--- src/rtl/ws2812_frame_feeder.sv ---
// Frame buffer and pixel streamer feeding a ws2812 serial driver, reordering {R,G,B} to wire-order {G,R,B}.
// Optional global brightness scaling is compiled in with the WS2812_BRIGHTNESS_EN macro.
module ws2812_frame_feeder #(
  parameter int NUM_LEDS   = 8,
  parameter int BIT_CYCLES = 61,
  localparam int LED_BITS     = (NUM_LEDS > 1) ? $clog2(NUM_LEDS) : 1,
  localparam int PIXEL_CYCLES = 24 * BIT_CYCLES,
  localparam int CNT_BITS     = $clog2(PIXEL_CYCLES + 1)
) (
  input  logic                clk,
  input  logic                reset_n,
  input  logic                wr_en,
  input  logic [LED_BITS-1:0] wr_addr,
  input  logic [23:0]         wr_data,
  input  logic                start,
  output logic                busy,
  output logic                frame_done,
  input  logic                new_data_req,
  output logic [23:0]         rgb_data,
  output logic                send_n
`ifdef WS2812_BRIGHTNESS_EN
  ,
  input  logic [7:0]          brightness
`endif
);

  typedef enum logic [2:0] {
    ST_IDLE     = 3'd0,
    ST_LOAD     = 3'd1,
    ST_WAIT_REQ = 3'd2,
    ST_STREAM   = 3'd3,
    ST_DRAIN    = 3'd4
  } state_t;

  localparam logic [CNT_BITS-1:0] CNT_ONE   = CNT_BITS'(1);
  localparam logic [CNT_BITS-1:0] CNT_STAGE = CNT_BITS'(2);
  localparam logic [CNT_BITS-1:0] CNT_LAST  = CNT_BITS'(PIXEL_CYCLES - 1);
  localparam logic [LED_BITS-1:0] IDX_ZERO  = LED_BITS'(0);
  localparam logic [LED_BITS-1:0] IDX_ONE   = LED_BITS'(1);
  localparam logic [LED_BITS-1:0] LAST_IDX  = LED_BITS'(NUM_LEDS - 1);
  localparam logic [LED_BITS:0]   ADDR_LIM  = (LED_BITS + 1)'(NUM_LEDS);

  function automatic logic [23:0] reorder(input logic [23:0] px);
    return {px[15:8], px[23:16], px[7:0]};
  endfunction

  function automatic logic [7:0] scale_ch(input logic [7:0] c, input logic [7:0] b);
    logic [15:0] prod;
    prod = {8'd0, c} * ({8'd0, b} + 16'd1);
    return prod[15:8];
  endfunction

  logic [23:0]         mem_r [NUM_LEDS];
  logic [23:0]         q_r;
  logic                wr_ok_s;
  logic                rd_en_s;
  logic [LED_BITS-1:0] rd_addr_s;
  logic [23:0]         fetch_px_s;

  state_t              state_r, state_nxt;
  logic [LED_BITS-1:0] idx_r, idx_nxt;
  logic [CNT_BITS-1:0] cnt_r, cnt_nxt;
  logic [23:0]         staging_r, staging_nxt;
  logic [23:0]         rgb_data_r, rgb_nxt;
  logic                send_n_r, send_n_nxt;
  logic                busy_r, busy_nxt;
  logic                frame_done_r, frame_done_nxt;

  assign wr_ok_s = ({1'b0, wr_addr} < ADDR_LIM);

`ifdef WS2812_BRIGHTNESS_EN
  assign fetch_px_s = reorder({scale_ch(q_r[23:16], brightness),
                               scale_ch(q_r[15:8],  brightness),
                               scale_ch(q_r[7:0],   brightness)});
`else
  assign fetch_px_s = reorder(q_r);
`endif

  // Pixel RAM write port; contents survive reset.
  always_ff @(posedge clk) begin
    if (wr_en && wr_ok_s) begin
      mem_r[wr_addr] <= wr_data;
    end
  end

  // Registered read port; a same-address write in this cycle is not yet visible.
  always_ff @(posedge clk) begin
    if (rd_en_s) begin
      q_r <= mem_r[rd_addr_s];
    end
  end

  // Control state and output registers.
  always_ff @(posedge clk or negedge reset_n) begin
    if (!reset_n) begin
      state_r      <= ST_IDLE;
      idx_r        <= IDX_ZERO;
      cnt_r        <= {CNT_BITS{1'b0}};
      staging_r    <= 24'd0;
      rgb_data_r   <= 24'd0;
      send_n_r     <= 1'b1;
      busy_r       <= 1'b0;
      frame_done_r <= 1'b0;
    end else begin
      state_r      <= state_nxt;
      idx_r        <= idx_nxt;
      cnt_r        <= cnt_nxt;
      staging_r    <= staging_nxt;
      rgb_data_r   <= rgb_nxt;
      send_n_r     <= send_n_nxt;
      busy_r       <= busy_nxt;
      frame_done_r <= frame_done_nxt;
    end
  end

  // Next-state logic; rgb_data only changes at the last cycle of a driver pixel.
  always_comb begin
    state_nxt      = state_r;
    idx_nxt        = idx_r;
    cnt_nxt        = cnt_r;
    staging_nxt    = staging_r;
    rgb_nxt        = rgb_data_r;
    send_n_nxt     = send_n_r;
    busy_nxt       = busy_r;
    frame_done_nxt = 1'b0;
    rd_en_s        = 1'b0;
    rd_addr_s      = idx_r;
    case (state_r)
      ST_IDLE: begin
        if (start) begin
          busy_nxt  = 1'b1;
          rd_en_s   = 1'b1;
          rd_addr_s = IDX_ZERO;
          state_nxt = ST_LOAD;
        end else begin
          state_nxt = ST_IDLE;
        end
      end
      ST_LOAD: begin
        rgb_nxt    = fetch_px_s;
        send_n_nxt = 1'b0;
        state_nxt  = ST_WAIT_REQ;
      end
      ST_WAIT_REQ: begin
        if (new_data_req) begin
          cnt_nxt = CNT_ONE;
          if (idx_r == LAST_IDX) begin
            send_n_nxt = 1'b1;
            state_nxt  = ST_DRAIN;
          end else begin
            rd_en_s   = 1'b1;
            rd_addr_s = idx_r + IDX_ONE;
            state_nxt = ST_STREAM;
          end
        end else begin
          state_nxt = ST_WAIT_REQ;
        end
      end
      ST_STREAM: begin
        cnt_nxt = cnt_r + CNT_ONE;
        if (cnt_r == CNT_STAGE) begin
          staging_nxt = fetch_px_s;
        end else begin
          staging_nxt = staging_r;
        end
        if (cnt_r == CNT_LAST) begin
          rgb_nxt   = staging_r;
          idx_nxt   = idx_r + IDX_ONE;
          state_nxt = ST_WAIT_REQ;
        end else begin
          state_nxt = ST_STREAM;
        end
      end
      ST_DRAIN: begin
        cnt_nxt = cnt_r + CNT_ONE;
        if (cnt_r == CNT_LAST) begin
          frame_done_nxt = 1'b1;
          busy_nxt       = 1'b0;
          idx_nxt        = IDX_ZERO;
          state_nxt      = ST_IDLE;
        end else begin
          state_nxt = ST_DRAIN;
        end
      end
      default: begin
        state_nxt  = ST_IDLE;
        idx_nxt    = IDX_ZERO;
        send_n_nxt = 1'b1;
        busy_nxt   = 1'b0;
      end
    endcase
  end

  assign rgb_data   = rgb_data_r;
  assign send_n     = send_n_r;
  assign busy       = busy_r;
  assign frame_done = frame_done_r;

endmodule

--- config.mk ---
export PLATFORM = ihp-sg13g2
export DESIGN_NAME = ws2812_frame_feeder
export DESIGN_NICKNAME = d
export VERILOG_FILES = /design/src/rtl/ws2812_frame_feeder.sv
export SDC_FILE = /design/constraint.sdc
export NUM_CORES = 1
export LEC_CHECK = 0
export ABC_AREA = 1
export BUFFER_PORTS_ARGS = -buffer_cell sg13g2_buf_2
export CAP_MARGIN = 20
export CORE_MARGIN = 35
export CORE_UTILIZATION = 59
export CTS_CLUSTER_DIAMETER = 120
export DETAILED_ROUTE_END_ITERATION = 12
export PLACE_DENSITY = 0.76
export SLEW_MARGIN = 5
export SYNTH_ARGS = -nofsm -noshare
export SYNTH_HDL_FRONTEND = slang
export SYNTH_SLANG_ARGS = --single-unit
--- constraint.sdc ---
create_clock -name clk -period 2 [get_ports clk]
set_clock_uncertainty 0.2 [all_clocks]
set_input_delay 0.3 -clock clk [delete_from_list [all_inputs] [get_ports clk]]
set_output_delay 0.3 -clock clk [all_outputs]
set_load 0.005 [all_outputs]
==> flow_results.xml, run 1 <==
<?xml version="1.0" encoding="UTF-8"?>
<metrics>
  <group name="critical_path">
    <metric name="timing.rr.end" unit="">q_r[17]</metric>
    <metric name="regToRegStartpoint" unit="">state_r[1]</metric>
    <metric name="rrSetupSlack" unit="ns">0.16</metric>
    <metric name="crit_path_frequent_cell" unit="">sg13g2_nand2_2</metric>
    <metric name="cp.arrival" unit="ns">1.83</metric>
    <metric name="worst_setup_path_startpoint" unit="">state_r[1]</metric>
    <metric name="timing.reg2reg.worst_path_depth" unit="">13</metric>
    <metric name="max_fo_critical_path" unit="">8</metric>
    <metric name="crit_path_cell_chain" unit="">inv_8, nor3_2, nand2_2, nand2_2, buf_1, buf_1, a21oi_1, nor2_1, nand2_1, nand3_1, nand2_2, nand2_2, nand2_2</metric>
    <metric name="crit_path_end_kind" unit="">register</metric>
    <metric name="crit_path_max_incr_delay" unit="ns">0.29</metric>
    <metric name="critPathRequiredTime" unit="ns">1.99</metric>
    <metric name="cp-start-kind" unit="">register</metric>
    <metric name="worst-setup-path-type" unit="">reg2reg</metric>
    <metric name="crit_slowest_cell" unit="">sg13g2_dfrbpq_1</metric>
    <metric name="critical_path_destination" unit="">q_r[17]</metric>
  </group>
  <group name="drt">
    <metric name="detailedRoute.firstPassIterationCount" unit="">4</metric>
    <metric name="drtIter0Drc" unit="">619</metric>
    <metric name="wl_per_cell" unit="µm">23.6</metric>
    <metric name="drt-total-wl" unit="µm">50500</metric>
    <metric name="drc" unit="">0</metric>
    <metric name="drt-vias-per-instance" unit="">5.53</metric>
    <metric name="vias" unit="">11800</metric>
    <metric name="antenna_nets_post_route" unit="">0</metric>
  </group>
  <group name="cells_and_area">
    <metric name="design.final.nets" unit="">2170</metric>
    <metric name="n_fill_cell" unit="">2115</metric>
    <metric name="layout-area-overhead-vs-synth" unit="%">17.1</metric>
    <metric name="antenna-diode-count" unit="">0</metric>
    <metric name="post_route_cells_drive_above_1_share" unit="%">15.5</metric>
  </group>
  <group name="global_route">
    <metric name="grt_first_pass_wirelength" unit="µm">78800</metric>
    <metric name="grt_antenna_before_repair" unit="">0</metric>
    <metric name="largest_net_degree_at_the_start_of_global_routing" unit="">9</metric>
    <metric name="grt_pass1_vias" unit="">11800</metric>
    <metric name="grt_util_all_layers" unit="%">8.15</metric>
    <metric name="gr-total-overflow" unit="">0</metric>
  </group>
  <group name="sta">
    <metric name="setup_viol_count_final" unit="">0</metric>
    <metric name="worst_hold_slack" unit="ns">0.0400</metric>
    <metric name="timing_worst_slew_pin_value" unit="ns">0.302</metric>
    <metric name="highest_clock_rate" unit="MHz">543</metric>
    <metric name="setup_total_negative_slack" unit="ns">0</metric>
    <metric name="max_slew_margin" unit="%">88.0</metric>
    <metric name="rsz0062_at_grt" unit="">false</metric>
    <metric name="final_max_slew_viol_count" unit="">0</metric>
    <metric name="pins_over_their_fanout_limit" unit="">0</metric>
    <metric name="timing.final.crit_share" unit="%">92.0</metric>
    <metric name="final_period_minus_worst_setup_slack" unit="ns">1.84</metric>
    <metric name="hold_viol_final" unit="">0</metric>
  </group>
  <group name="status">
    <metric name="run_status" unit="">finished, final reports clean</metric>
  </group>
  <group name="logic_synthesis">
    <metric name="avgSynthCellArea" unit="µm²">15.4</metric>
    <metric name="synthDominantAreaCellType" unit="">sg13g2_dfrbpq_1</metric>
    <metric name="synth.ff_latch_count" unit="">284</metric>
    <metric name="synthesis.instances" unit="">1725</metric>
    <metric name="yosys.cell_types.count" unit="">31</metric>
    <metric name="synth.yosys.seq_area_share" unit="%">52.3</metric>
    <metric name="mappedNetlistArea" unit="mm²">0.0266</metric>
    <metric name="area_share_of_the_largest_cell_type_after_synthesis" unit="%">52.3</metric>
    <metric name="ys_warn_count" unit="">1</metric>
    <metric name="synth.area.top_cells" unit="">sg13g2_dfrbpq_1 52%, sg13g2_nand2_1 11%, sg13g2_o21ai_1 7.6%</metric>
    <metric name="synth_flop_cell" unit="">sg13g2_dfrbpq_1</metric>
    <metric name="synthMostInstantiatedCell" unit="">sg13g2_nand2_1</metric>
    <metric name="synth.cells.most_frequent" unit="">401 x sg13g2_nand2_1, 284 x sg13g2_dfrbpq_1, 223 x sg13g2_o21ai_1, 169 x sg13g2_inv_1, 108 x sg13g2_nand3_1</metric>
  </group>
  <group name="clock_tree">
    <metric name="clock_sinks" unit="">284</metric>
    <metric name="cts_htree_levels" unit="">3</metric>
    <metric name="cts-root-to-sink-buffers" unit="">3</metric>
    <metric name="cts_root_buf" unit="">sg13g2_buf_8</metric>
    <metric name="clock_tree_from_tritoncts" unit="">built</metric>
    <metric name="cts_made_buffers" unit="">45</metric>
    <metric name="clkSlewWorstSetupHoldPaths" unit="ns">0.03</metric>
    <metric name="clk_latency" unit="ns">0.31</metric>
  </group>
  <group name="hold_path">
    <metric name="hp-class" unit="">in2reg</metric>
  </group>
  <group name="die">
    <metric name="placement_rows" unit="">55</metric>
    <metric name="die_x" unit="µm">282</metric>
    <metric name="fp.coreArea" unit="mm²">0.0441</metric>
    <metric name="floorplan.initialDensity" unit="%">60.4</metric>
    <metric name="floorplan_die_height" unit="µm">282</metric>
    <metric name="num_tap_cells" unit="">0</metric>
    <metric name="io_pins" unit="">59</metric>
    <metric name="die_area" unit="mm²">0.0798</metric>
  </group>
  <group name="place">
    <metric name="weighted_congestion_at_the_end_of_routability_driven_global_placement" unit="">0.509</metric>
    <metric name="post-dp-hpwl" unit="µm">39100</metric>
    <metric name="port_buffers" unit="">58</metric>
  </group>
  <group name="pwr">
    <metric name="ir_drop" unit="mV">13.0</metric>
    <metric name="power.density_cell_area" unit="mW/mm²">595</metric>
    <metric name="leakage" unit="nW">1000</metric>
  </group>
  <group name="run">
    <metric name="number_of_max_capacitance_violations_reported" unit="">0</metric>
  </group>
</metrics>
per-stage QoR:
| step | total power, mW | cell area (µm²) | std cells | setup WS, ns | utilization, % |
|---|---|---|---|---|---|
| floorplan | 12.6 | 28200 | 1940 | 0.428 | - |
| global placement | 13.5 | 28800 | 2069 | 0.129 | 65.3 |
| detailed placement | 13.7 | 28800 | 2069 | 0.0918 | 65.3 |
| CTS | 18.6 | 31200 | 2141 | 0.119 | 70.7 |
| global route | 19.4 | 31200 | 2141 | 0.00260 | 70.7 |
| finish | 18.5 | 31200 | 2141 | 0.159 | 70.7 |
critical path: cells and delay by family (launching register included):
family | cells | cell delay [ns]
compound gates | 1 | 0.10
flops | 1 | 0.29
simple gates | 9 | 0.70
buf+inv | 3 | 0.42
repair_timing:
action,CTS,global route
hold endpoints to repair,22,0
setup endpoints to repair,0,4
setup buffers,0,0
hold buffers,22,0
resized for setup,0,2
cells by family (layout without fill, tap and decap cells):
| family | count (synthesis) | in the layout | share of synthesized area [%] |
|---|---|---|---|
| DFF | 284 | 284 | 52.3 |
| muxes | 24 | 24 | 1.64 |
| buffers and inverters | 287 | 488 | 8.80 |
| other | 1 | 216 | 0.0273 |
| AOI/OAI and AO/OA | 293 | 293 | 10.1 |
| xor gates and xnor gates | 2 | 2 | 0.109 |
| and+or+nand+nor | 834 | 834 | 27.1 |
state kept, by name (all words and copies together) (netlist names):
register    count
busy            1
cnt_r          11
frame_done      1
idx_r           3
mem_r         192
q_r            24
rgb_data       24
send_n          1
staging_r      24
state_r         3
cell usage in the layout (no fill, tap or decap):
master,netlist,final
sg13g2_nand2b_2,22,22
sg13g2_nand3_1,108,108
sg13g2_a21oi_1,63,63
sg13g2_buf_16,7,40
sg13g2_inv_8,1,1
sg13g2_inv_1,169,169
sg13g2_buf_2,25,84
sg13g2_nor3_1,30,30
sg13g2_nor3_2,1,1
sg13g2_tiehi,1,216
sg13g2_xor2_1,1,1
sg13g2_o21ai_1,223,223
sg13g2_inv_2,3,3
sg13g2_buf_8,10,11
sg13g2_a21o_1,3,3
sg13g2_nand4_1,3,3
sg13g2_xnor2_1,1,1
sg13g2_nor2_2,28,28
sg13g2_nor2b_2,43,43
sg13g2_inv_4,0,1
sg13g2_dfrbpq_1,284,284
sg13g2_mux2_1,24,24
sg13g2_buf_1,61,152
sg13g2_nand2_1,401,401
sg13g2_nor2_1,71,71
sg13g2_nand2_2,90,90
sg13g2_nor2b_1,8,8
sg13g2_nor4_1,1,1
sg13g2_dlygate4sd3_1,0,22
sg13g2_nand2b_1,28,28
sg13g2_a21oi_2,2,2
sg13g2_a22oi_1,2,2
sg13g2_buf_4,11,5
worst min-delay path by stage:
stage,cells past startpoint,end,slack (ns),from
3_5_place_dp,2,mem_r[1][20],0.08,mem_r[1][20]
4_1_cts,3,state_r[2],0.006,new_data_req
5_1_grt,3,state_r[2],0.02,new_data_req
3_3_place_gp,2,mem_r[1][15],0.07,mem_r[1][15]
2_1_floorplan,2,mem_r[1][0],0.07,mem_r[1][0]
6_report,3,state_r[2],0.04,new_data_req
where the power goes:
group | internal (mW) | switching [mW] | total [mW]
registers | 9.55 | 0.552 | 10.1
clock network | 3.23 | 1.66 | 4.89
logic | 1.50 | 2.06 | 3.55
layout make-up:
type,count,area [µm²],area share [%]
inverters,173,960,3.08
tie cells,216,1570,5.03
flip-flops and latches,284,13900,44.6
clock buffers,49,2030,6.50
clock inverters,1,10.9,0.0349
repair buffers,265,2340,7.52
multi-input cells,1153,10400,33.2
routing by layer:
| metal | routed length (µm) | vias to the layer above | track usage [%] |
|---|---|---|---|
| Metal1 | - | 6313 | - |
| Metal2 | 27200 | 5246 | 20.6 |
| Metal3 | 21400 | 282 | 12.7 |
| Metal4 | 1870 | 0 | 0.0158 |
| Metal5 | 0 | - | 0 |
No activity file was read; power rests on OpenSTA's default activity.
==> run 2, diff against run 1 <==
CORE_ASPECT_RATIO = 1.75   (was not set)
==> run 2 against run 1 <==
Compared with the run above:
- global-route usage grew 0.29 points
- fmax shrank 4.6%
- clock power is essentially flat
- register-to-register slack lost 0.03 ns
- sequential power is essentially flat
- largest cell class unchanged
- largest power group unchanged
==> flow_results.xml, run 2 (synthesized netlist as in run 1, its figures left out) <==
<?xml version="1.0" encoding="UTF-8"?>
<metrics>
  <group name="cells_and_area">
    <metric name="flip_flop_count_of_the_largest_register_all_copies_and_words_added" unit="">192</metric>
    <metric name="n_fill_cell" unit="">2097</metric>
    <metric name="antenna-diode-count" unit="">0</metric>
    <metric name="post_layout_nonfiller_instances" unit="">2156</metric>
    <metric name="layout-area-overhead-vs-synth" unit="%">17.9</metric>
    <metric name="max_flop_register" unit="">mem_r</metric>
    <metric name="design_area_final" unit="mm²">0.0314</metric>
    <metric name="final_common_cell" unit="">sg13g2_nand2_1</metric>
    <metric name="layout.core_utilization" unit="%">71.0</metric>
    <metric name="design.final.nets" unit="">2185</metric>
    <metric name="post_route_cells_drive_above_1_share" unit="%">16.1</metric>
    <metric name="layout_common_cells" unit="">401 x sg13g2_nand2_1, 284 x sg13g2_dfrbpq_1, 223 x sg13g2_o21ai_1, 216 x sg13g2_tiehi, 169 x sg13g2_inv_1</metric>
  </group>
  <group name="sta">
    <metric name="timing.final.crit_share" unit="%">96.5</metric>
    <metric name="final_max_slew_viol_count" unit="">0</metric>
    <metric name="hold_viol_final" unit="">0</metric>
    <metric name="setup_total_negative_slack" unit="ns">0</metric>
    <metric name="highest_clock_rate" unit="MHz">518</metric>
    <metric name="setup_viol_count_final" unit="">0</metric>
    <metric name="final_period_minus_worst_setup_slack" unit="ns">1.93</metric>
    <metric name="max_slew_margin" unit="%">88.5</metric>
    <metric name="worst_hold_slack" unit="ns">0.0852</metric>
    <metric name="timing_worst_slew_pin_value" unit="ns">0.289</metric>
    <metric name="pins_over_their_fanout_limit" unit="">0</metric>
    <metric name="rsz0062_at_grt" unit="">false</metric>
  </group>
  <group name="drt">
    <metric name="detailedRoute.firstPassIterationCount" unit="">4</metric>
    <metric name="antenna_nets_post_route" unit="">0</metric>
    <metric name="vias" unit="">12200</metric>
    <metric name="wl_per_cell" unit="µm">24.3</metric>
    <metric name="drtIter0Drc" unit="">753</metric>
    <metric name="drt-vias-per-instance" unit="">5.66</metric>
    <metric name="drt-total-wl" unit="µm">52400</metric>
    <metric name="drc" unit="">0</metric>
  </group>
  <group name="die">
    <metric name="placement_rows" unit="">73</metric>
    <metric name="floorplan_die_height" unit="µm">351</metric>
    <metric name="num_tap_cells" unit="">0</metric>
    <metric name="floorplan.initialDensity" unit="%">60.2</metric>
    <metric name="die_area" unit="mm²">0.0809</metric>
    <metric name="io_pins" unit="">59</metric>
    <metric name="die_x" unit="µm">231</metric>
    <metric name="fp.coreArea" unit="mm²">0.0442</metric>
  </group>
  <group name="global_route">
    <metric name="grt_antenna_before_repair" unit="">0</metric>
    <metric name="grt_util_all_layers" unit="%">8.45</metric>
    <metric name="grt_pass1_vias" unit="">11900</metric>
    <metric name="largest_net_degree_at_the_start_of_global_routing" unit="">9</metric>
    <metric name="grt_first_pass_wirelength" unit="µm">81500</metric>
    <metric name="gr-total-overflow" unit="">0</metric>
  </group>
  <group name="critical_path">
    <metric name="cp.arrival" unit="ns">1.92</metric>
    <metric name="rrSetupSlack" unit="ns">0.13</metric>
    <metric name="worst-setup-path-type" unit="">in2reg</metric>
    <metric name="crit_path_end_kind" unit="">register</metric>
    <metric name="critPathRequiredTime" unit="ns">1.99</metric>
    <metric name="max_fo_critical_path" unit="">8</metric>
    <metric name="cp-start-kind" unit="">input pin</metric>
  </group>
  <group name="pwr">
    <metric name="power.share.switching" unit="%">23.1</metric>
    <metric name="pwr-share-seq" unit="%">54.1</metric>
    <metric name="pwr-share-comb" unit="%">19.6</metric>
    <metric name="leakage" unit="nW">1000</metric>
    <metric name="clock_power_share" unit="%">26.3</metric>
    <metric name="ir_drop" unit="mV">11.7</metric>
    <metric name="internal_power" unit="mW">14.3</metric>
    <metric name="netSwitchingPower" unit="mW">4.31</metric>
    <metric name="power.density_cell_area" unit="mW/mm²">593</metric>
  </group>
  <group name="clock_tree">
    <metric name="clk_latency" unit="ns">0.31</metric>
    <metric name="cts_made_buffers" unit="">45</metric>
    <metric name="clkSlewWorstSetupHoldPaths" unit="ns">0.03</metric>
    <metric name="cts_root_buf" unit="">sg13g2_buf_8</metric>
    <metric name="cts_htree_levels" unit="">3</metric>
    <metric name="clock_tree_from_tritoncts" unit="">built</metric>
    <metric name="cts-root-to-sink-buffers" unit="">3</metric>
    <metric name="clock_sinks" unit="">284</metric>
  </group>
  <group name="place">
    <metric name="place_area" unit="mm²">0.0290</metric>
    <metric name="post-dp-hpwl" unit="µm">40400</metric>
    <metric name="weighted_congestion_at_the_end_of_routability_driven_global_placement" unit="">0.494</metric>
    <metric name="placed_cells" unit="">2081</metric>
    <metric name="port_buffers" unit="">58</metric>
  </group>
  <group name="status">
    <metric name="run_status" unit="">finished, final reports clean</metric>
  </group>
  <group name="hold_path">
    <metric name="hp-class" unit="">reg2reg</metric>
  </group>
  <group name="run">
    <metric name="number_of_max_capacitance_violations_reported" unit="">0</metric>
  </group>
</metrics>
[run 2: changes by cell type in the layout (fill, tap and decap cells not counted), sizes merged]
cell,delta
buf,+14
dlygate4sd3,+1
[run 2: timing repair]
item                                   4_1_cts  5_1_grt
resized for setup                            0        2
setup buffers                                0        2
hold buffers                                23        0
setup endpoints to repair                    0       15
endpoints found under the hold margin       23        0
[run 2: per-stage QoR]
step           setup slack [ns]  power [mW]
2_1_floorplan             0.428        12.6
3_3_place_gp              0.141        13.6
3_5_place_dp              0.123        13.7
4_1_cts                  0.0554        18.6
5_1_grt                  0.0157        19.4
6_report                 0.0703        18.6
[run 2: power by group through the flow]
stage          combinational, mW  sequential (mW)  clock, mW
3_5_place_dp                3.57             10.1          0
2_1_floorplan               2.62             9.93          0
6_report                    3.64             10.1       4.90
5_1_grt                     4.10             10.2       5.13
3_3_place_gp                3.48             10.1          0
4_1_cts                     3.64             10.1       4.93
[run 2: worst max-delay path, stage by stage]
cell                  delay [ns]
sg13g2_dlygate4sd3_1        0.35
sg13g2_buf_2                0.12
sg13g2_inv_1                0.07
sg13g2_nor2_1               0.09
sg13g2_nand2_2              0.06
sg13g2_nand2_2              0.10
sg13g2_nand2_2              0.08
sg13g2_buf_8                0.10
sg13g2_buf_4                0.11
sg13g2_buf_1                0.12
sg13g2_nand2_1              0.05
sg13g2_nand2_1              0.05
sg13g2_nand2_1              0.05
sg13g2_nand3_1              0.12
sg13g2_nand2_2              0.06
sg13g2_nand2_2              0.05
sg13g2_nand2_2              0.03
[run 2: path summary, 6_finish.rpt]
kind	from	end	depth (start not counted)
min in group asynchronous	reset_n	rgb_data[9]	2
max in group asynchronous	reset_n	idx_r[2]	3
hold reg to reg	mem_r[0][7]	mem_r[0][7]	2
setup reg to reg	state_r[2]	q_r[3]	12
hold / removal	mem_r[0][7]	mem_r[0][7]	2
setup / recovery	new_data_req	q_r[22]	17
[run 2: layer usage]
layer	track usage, %	routed length [µm]
Metal5	0	8
Metal4	0.462	2910
Metal3	11.5	20000
Metal2	23.2	29500
[run 2: final cells by class]
type	count	area, µm²	share of cell area [%]
repair buffers	280	2560	8.16
flip-flops and latches	284	13900	44.3
inverters	173	960	3.06
tie cells	216	1570	4.99
clock buffers	49	2030	6.45
clock inverters	1	10.9	0.0347
multi-input cells	1153	10400	33.0
==> run 3, diff against run 2 <==
CAP_MARGIN = not set   (was 20)
CORE_UTILIZATION = 55   (was 59)
PLACE_DENSITY = 0.74   (was 0.76)
clock period = 1.6 ns   (was 2 ns; I/O delays follow)
==> run 3 against run 2 <==
Compared with the run above:
- the flow now finishes with violations (setup timing)
- flip-flop and latch count unchanged
- setup slack got worse by 0.097 ns
- die area increased by 5.4%
- utilization decreased by 2.4 points
- design area increased by 4.2%
- largest cell class unchanged
==> flow_results.xml, run 3 (synthesized netlist as in run 1, its figures left out) <==
<?xml version="1.0" encoding="UTF-8"?>
<metrics>
  <group name="status">
    <metric name="run_status" unit="">finished, violations left</metric>
    <metric name="failed_checks" unit="">setup timing</metric>
  </group>
  <group name="clock_tree">
    <metric name="clk_latency" unit="ns">0.27</metric>
    <metric name="cts_htree_levels" unit="">3</metric>
    <metric name="clkSlewWorstSetupHoldPaths" unit="ns">0.02</metric>
    <metric name="clock_tree_from_tritoncts" unit="">built</metric>
    <metric name="clock_sinks" unit="">284</metric>
    <metric name="cts_made_buffers" unit="">45</metric>
    <metric name="cts_root_buf" unit="">sg13g2_buf_16</metric>
    <metric name="cts-root-to-sink-buffers" unit="">3</metric>
  </group>
  <group name="pwr">
    <metric name="ir_drop" unit="mV">8.17</metric>
    <metric name="leakage" unit="nW">1170</metric>
    <metric name="power.density_cell_area" unit="mW/mm²">742</metric>
    <metric name="power.total" unit="mW">24.3</metric>
  </group>
  <group name="drt">
    <metric name="detailedRoute.firstPassIterationCount" unit="">5</metric>
    <metric name="antenna_nets_post_route" unit="">0</metric>
    <metric name="wl_per_cell" unit="µm">25.0</metric>
    <metric name="drt-total-wl" unit="µm">55200</metric>
    <metric name="drt-vias-per-instance" unit="">5.74</metric>
    <metric name="drc" unit="">0</metric>
    <metric name="vias" unit="">12700</metric>
    <metric name="drtIter0Drc" unit="">795</metric>
  </group>
  <group name="critical_path">
    <metric name="cp-start-kind" unit="">register</metric>
    <metric name="crit_path_end_kind" unit="">register</metric>
    <metric name="worst-setup-path-type" unit="">reg2reg</metric>
    <metric name="timing.reg2reg.worst_path_depth" unit="">14</metric>
    <metric name="max_fo_critical_path" unit="">4</metric>
    <metric name="cp.arrival" unit="ns">1.55</metric>
    <metric name="critPathRequiredTime" unit="ns">1.53</metric>
    <metric name="rrSetupSlack" unit="ns">-0.03</metric>
  </group>
  <group name="cells_and_area">
    <metric name="antenna-diode-count" unit="">0</metric>
    <metric name="layout.core_utilization" unit="%">68.6</metric>
    <metric name="layout_common_cells" unit="">397 x sg13g2_nand2_1, 278 x sg13g2_dfrbpq_1, 223 x sg13g2_o21ai_1, 216 x sg13g2_tiehi, 168 x sg13g2_inv_1</metric>
    <metric name="final_common_cell" unit="">sg13g2_nand2_1</metric>
    <metric name="layout-area-overhead-vs-synth" unit="%">22.9</metric>
    <metric name="post_route_cells_drive_above_1_share" unit="%">19.4</metric>
    <metric name="flip_flop_count_of_the_largest_register_all_copies_and_words_added" unit="">192</metric>
    <metric name="n_fill_cell" unit="">2274</metric>
    <metric name="max_flop_register" unit="">mem_r</metric>
    <metric name="design.final.nets" unit="">2240</metric>
  </group>
  <group name="hold_path">
    <metric name="hp-class" unit="">in2reg</metric>
    <metric name="hold_path_depth" unit="">4</metric>
  </group>
  <group name="place">
    <metric name="port_buffers" unit="">58</metric>
    <metric name="dp_slack" unit="ns">-0.113</metric>
    <metric name="weighted_congestion_at_the_end_of_routability_driven_global_placement" unit="">0.493</metric>
    <metric name="post-dp-hpwl" unit="µm">42100</metric>
  </group>
  <group name="global_route">
    <metric name="gr-total-overflow" unit="">0</metric>
    <metric name="grt_pass1_vias" unit="">12100</metric>
    <metric name="grt_util_all_layers" unit="%">8.38</metric>
    <metric name="grt_antenna_before_repair" unit="">0</metric>
    <metric name="grt_first_pass_wirelength" unit="µm">83800</metric>
    <metric name="largest_net_degree_at_the_start_of_global_routing" unit="">9</metric>
  </group>
  <group name="die">
    <metric name="io_pins" unit="">59</metric>
    <metric name="placement_rows" unit="">76</metric>
    <metric name="floorplan.initialDensity" unit="%">55.8</metric>
    <metric name="die_area" unit="mm²">0.0853</metric>
    <metric name="die_x" unit="µm">236</metric>
    <metric name="floorplan_die_height" unit="µm">361</metric>
    <metric name="fp.coreArea" unit="mm²">0.0477</metric>
    <metric name="num_tap_cells" unit="">0</metric>
  </group>
  <group name="sta">
    <metric name="final_max_slew_viol_count" unit="">0</metric>
    <metric name="highest_clock_rate" unit="MHz">615</metric>
    <metric name="setup_viol_count_final" unit="">7</metric>
    <metric name="hold_viol_final" unit="">0</metric>
    <metric name="max_slew_margin" unit="%">88.9</metric>
    <metric name="timing_worst_slew_pin_value" unit="ns">0.278</metric>
    <metric name="pins_over_their_fanout_limit" unit="">0</metric>
    <metric name="final_period_minus_worst_setup_slack" unit="ns">1.63</metric>
    <metric name="worst_hold_slack" unit="ns">0.0576</metric>
    <metric name="rsz0062_at_grt" unit="">true</metric>
    <metric name="timing.final.crit_share" unit="%">102</metric>
    <metric name="final.setup.worst_slack" unit="ns">-0.0266</metric>
  </group>
  <group name="run">
    <metric name="number_of_max_capacitance_violations_reported" unit="">0</metric>
  </group>
</metrics>
## run 3: cell count changes in the layout (fill, tap and decap cells not counted), sizes merged
cell         before  now
buf             306  362
dlygate4sd3      23   22
## run 3: path summary, 6_finish.rpt
kind,startpoint,end
max,cnt_r[1],cnt_r[2]
min,new_data_req,state_r[2]
max reg2reg,cnt_r[1],cnt_r[2]
min reg2reg,mem_r[1][2],mem_r[1][2]
max in group asynchronous,reset_n,staging_r[9]
min in group asynchronous,reset_n,rgb_data[21]
## run 3: worst max-delay path: stages (launching register included)
cell             delay, ns
sg13g2_dfrbpq_1       0.22
sg13g2_nand3_1        0.19
sg13g2_buf_1          0.12
sg13g2_buf_1          0.07
sg13g2_buf_1          0.06
sg13g2_buf_1          0.07
sg13g2_buf_1          0.06
sg13g2_buf_1          0.07
sg13g2_buf_1          0.06
sg13g2_buf_1          0.06
sg13g2_buf_1          0.07
sg13g2_buf_1          0.06
sg13g2_buf_1          0.06
sg13g2_nand2_1        0.04
sg13g2_a22oi_1        0.08
## run 3: metrics by stage
step	setup TNS (ns)	instance area, µm²	std cells
after floorplan	0	28200	1940
after CTS	-0.00507	32300	2182
final	-0.0869	32700	2211
after global placement	-0.584	29600	2105
after detailed placement	-1.92	29600	2105
after global routing	-2.28	32700	2211
## run 3: power by group
group | internal, mW | total (mW) | switching, mW
Clock | 4.46 | 6.60 | 2.14
Combinational | 2.26 | 5.08 | 2.81
Sequential | 12.0 | 12.6 | 0.669
Total | 18.7 | 24.3 | 5.63
## run 3: area by class of cell
cell class | instances | area [µm²] | share of cell area (%)
Sequential cell | 284 | 13900 | 42.5
Multi-Input combinational cell | 1153 | 10400 | 31.9
Clock inverter | 1 | 10.9 | 0.0333
Timing Repair Buffer | 335 | 3600 | 11.0
Inverter | 173 | 965 | 2.95
Clock buffer | 49 | 2220 | 6.79
Tie cell | 216 | 1570 | 4.79
## run 3: what timing repair did
action                                  CTS  global route
hold buffers                             22             0
pin swaps                                 4            10
hold endpoints to repair                 22             0
endpoints found under the setup margin   40            47
resized for setup                        12            41
setup buffers                             5            29
## run 3: routing by layer
metal / vias up / routed length (µm) / global-route usage [%]
Metal1: 6453 / - / -
Metal2: 5718 / 30800 / 23.3
Metal3: 516 / 20300 / 11.0
Metal4: 6 / 4120 / 0.429
Metal5: - / 41 / 0
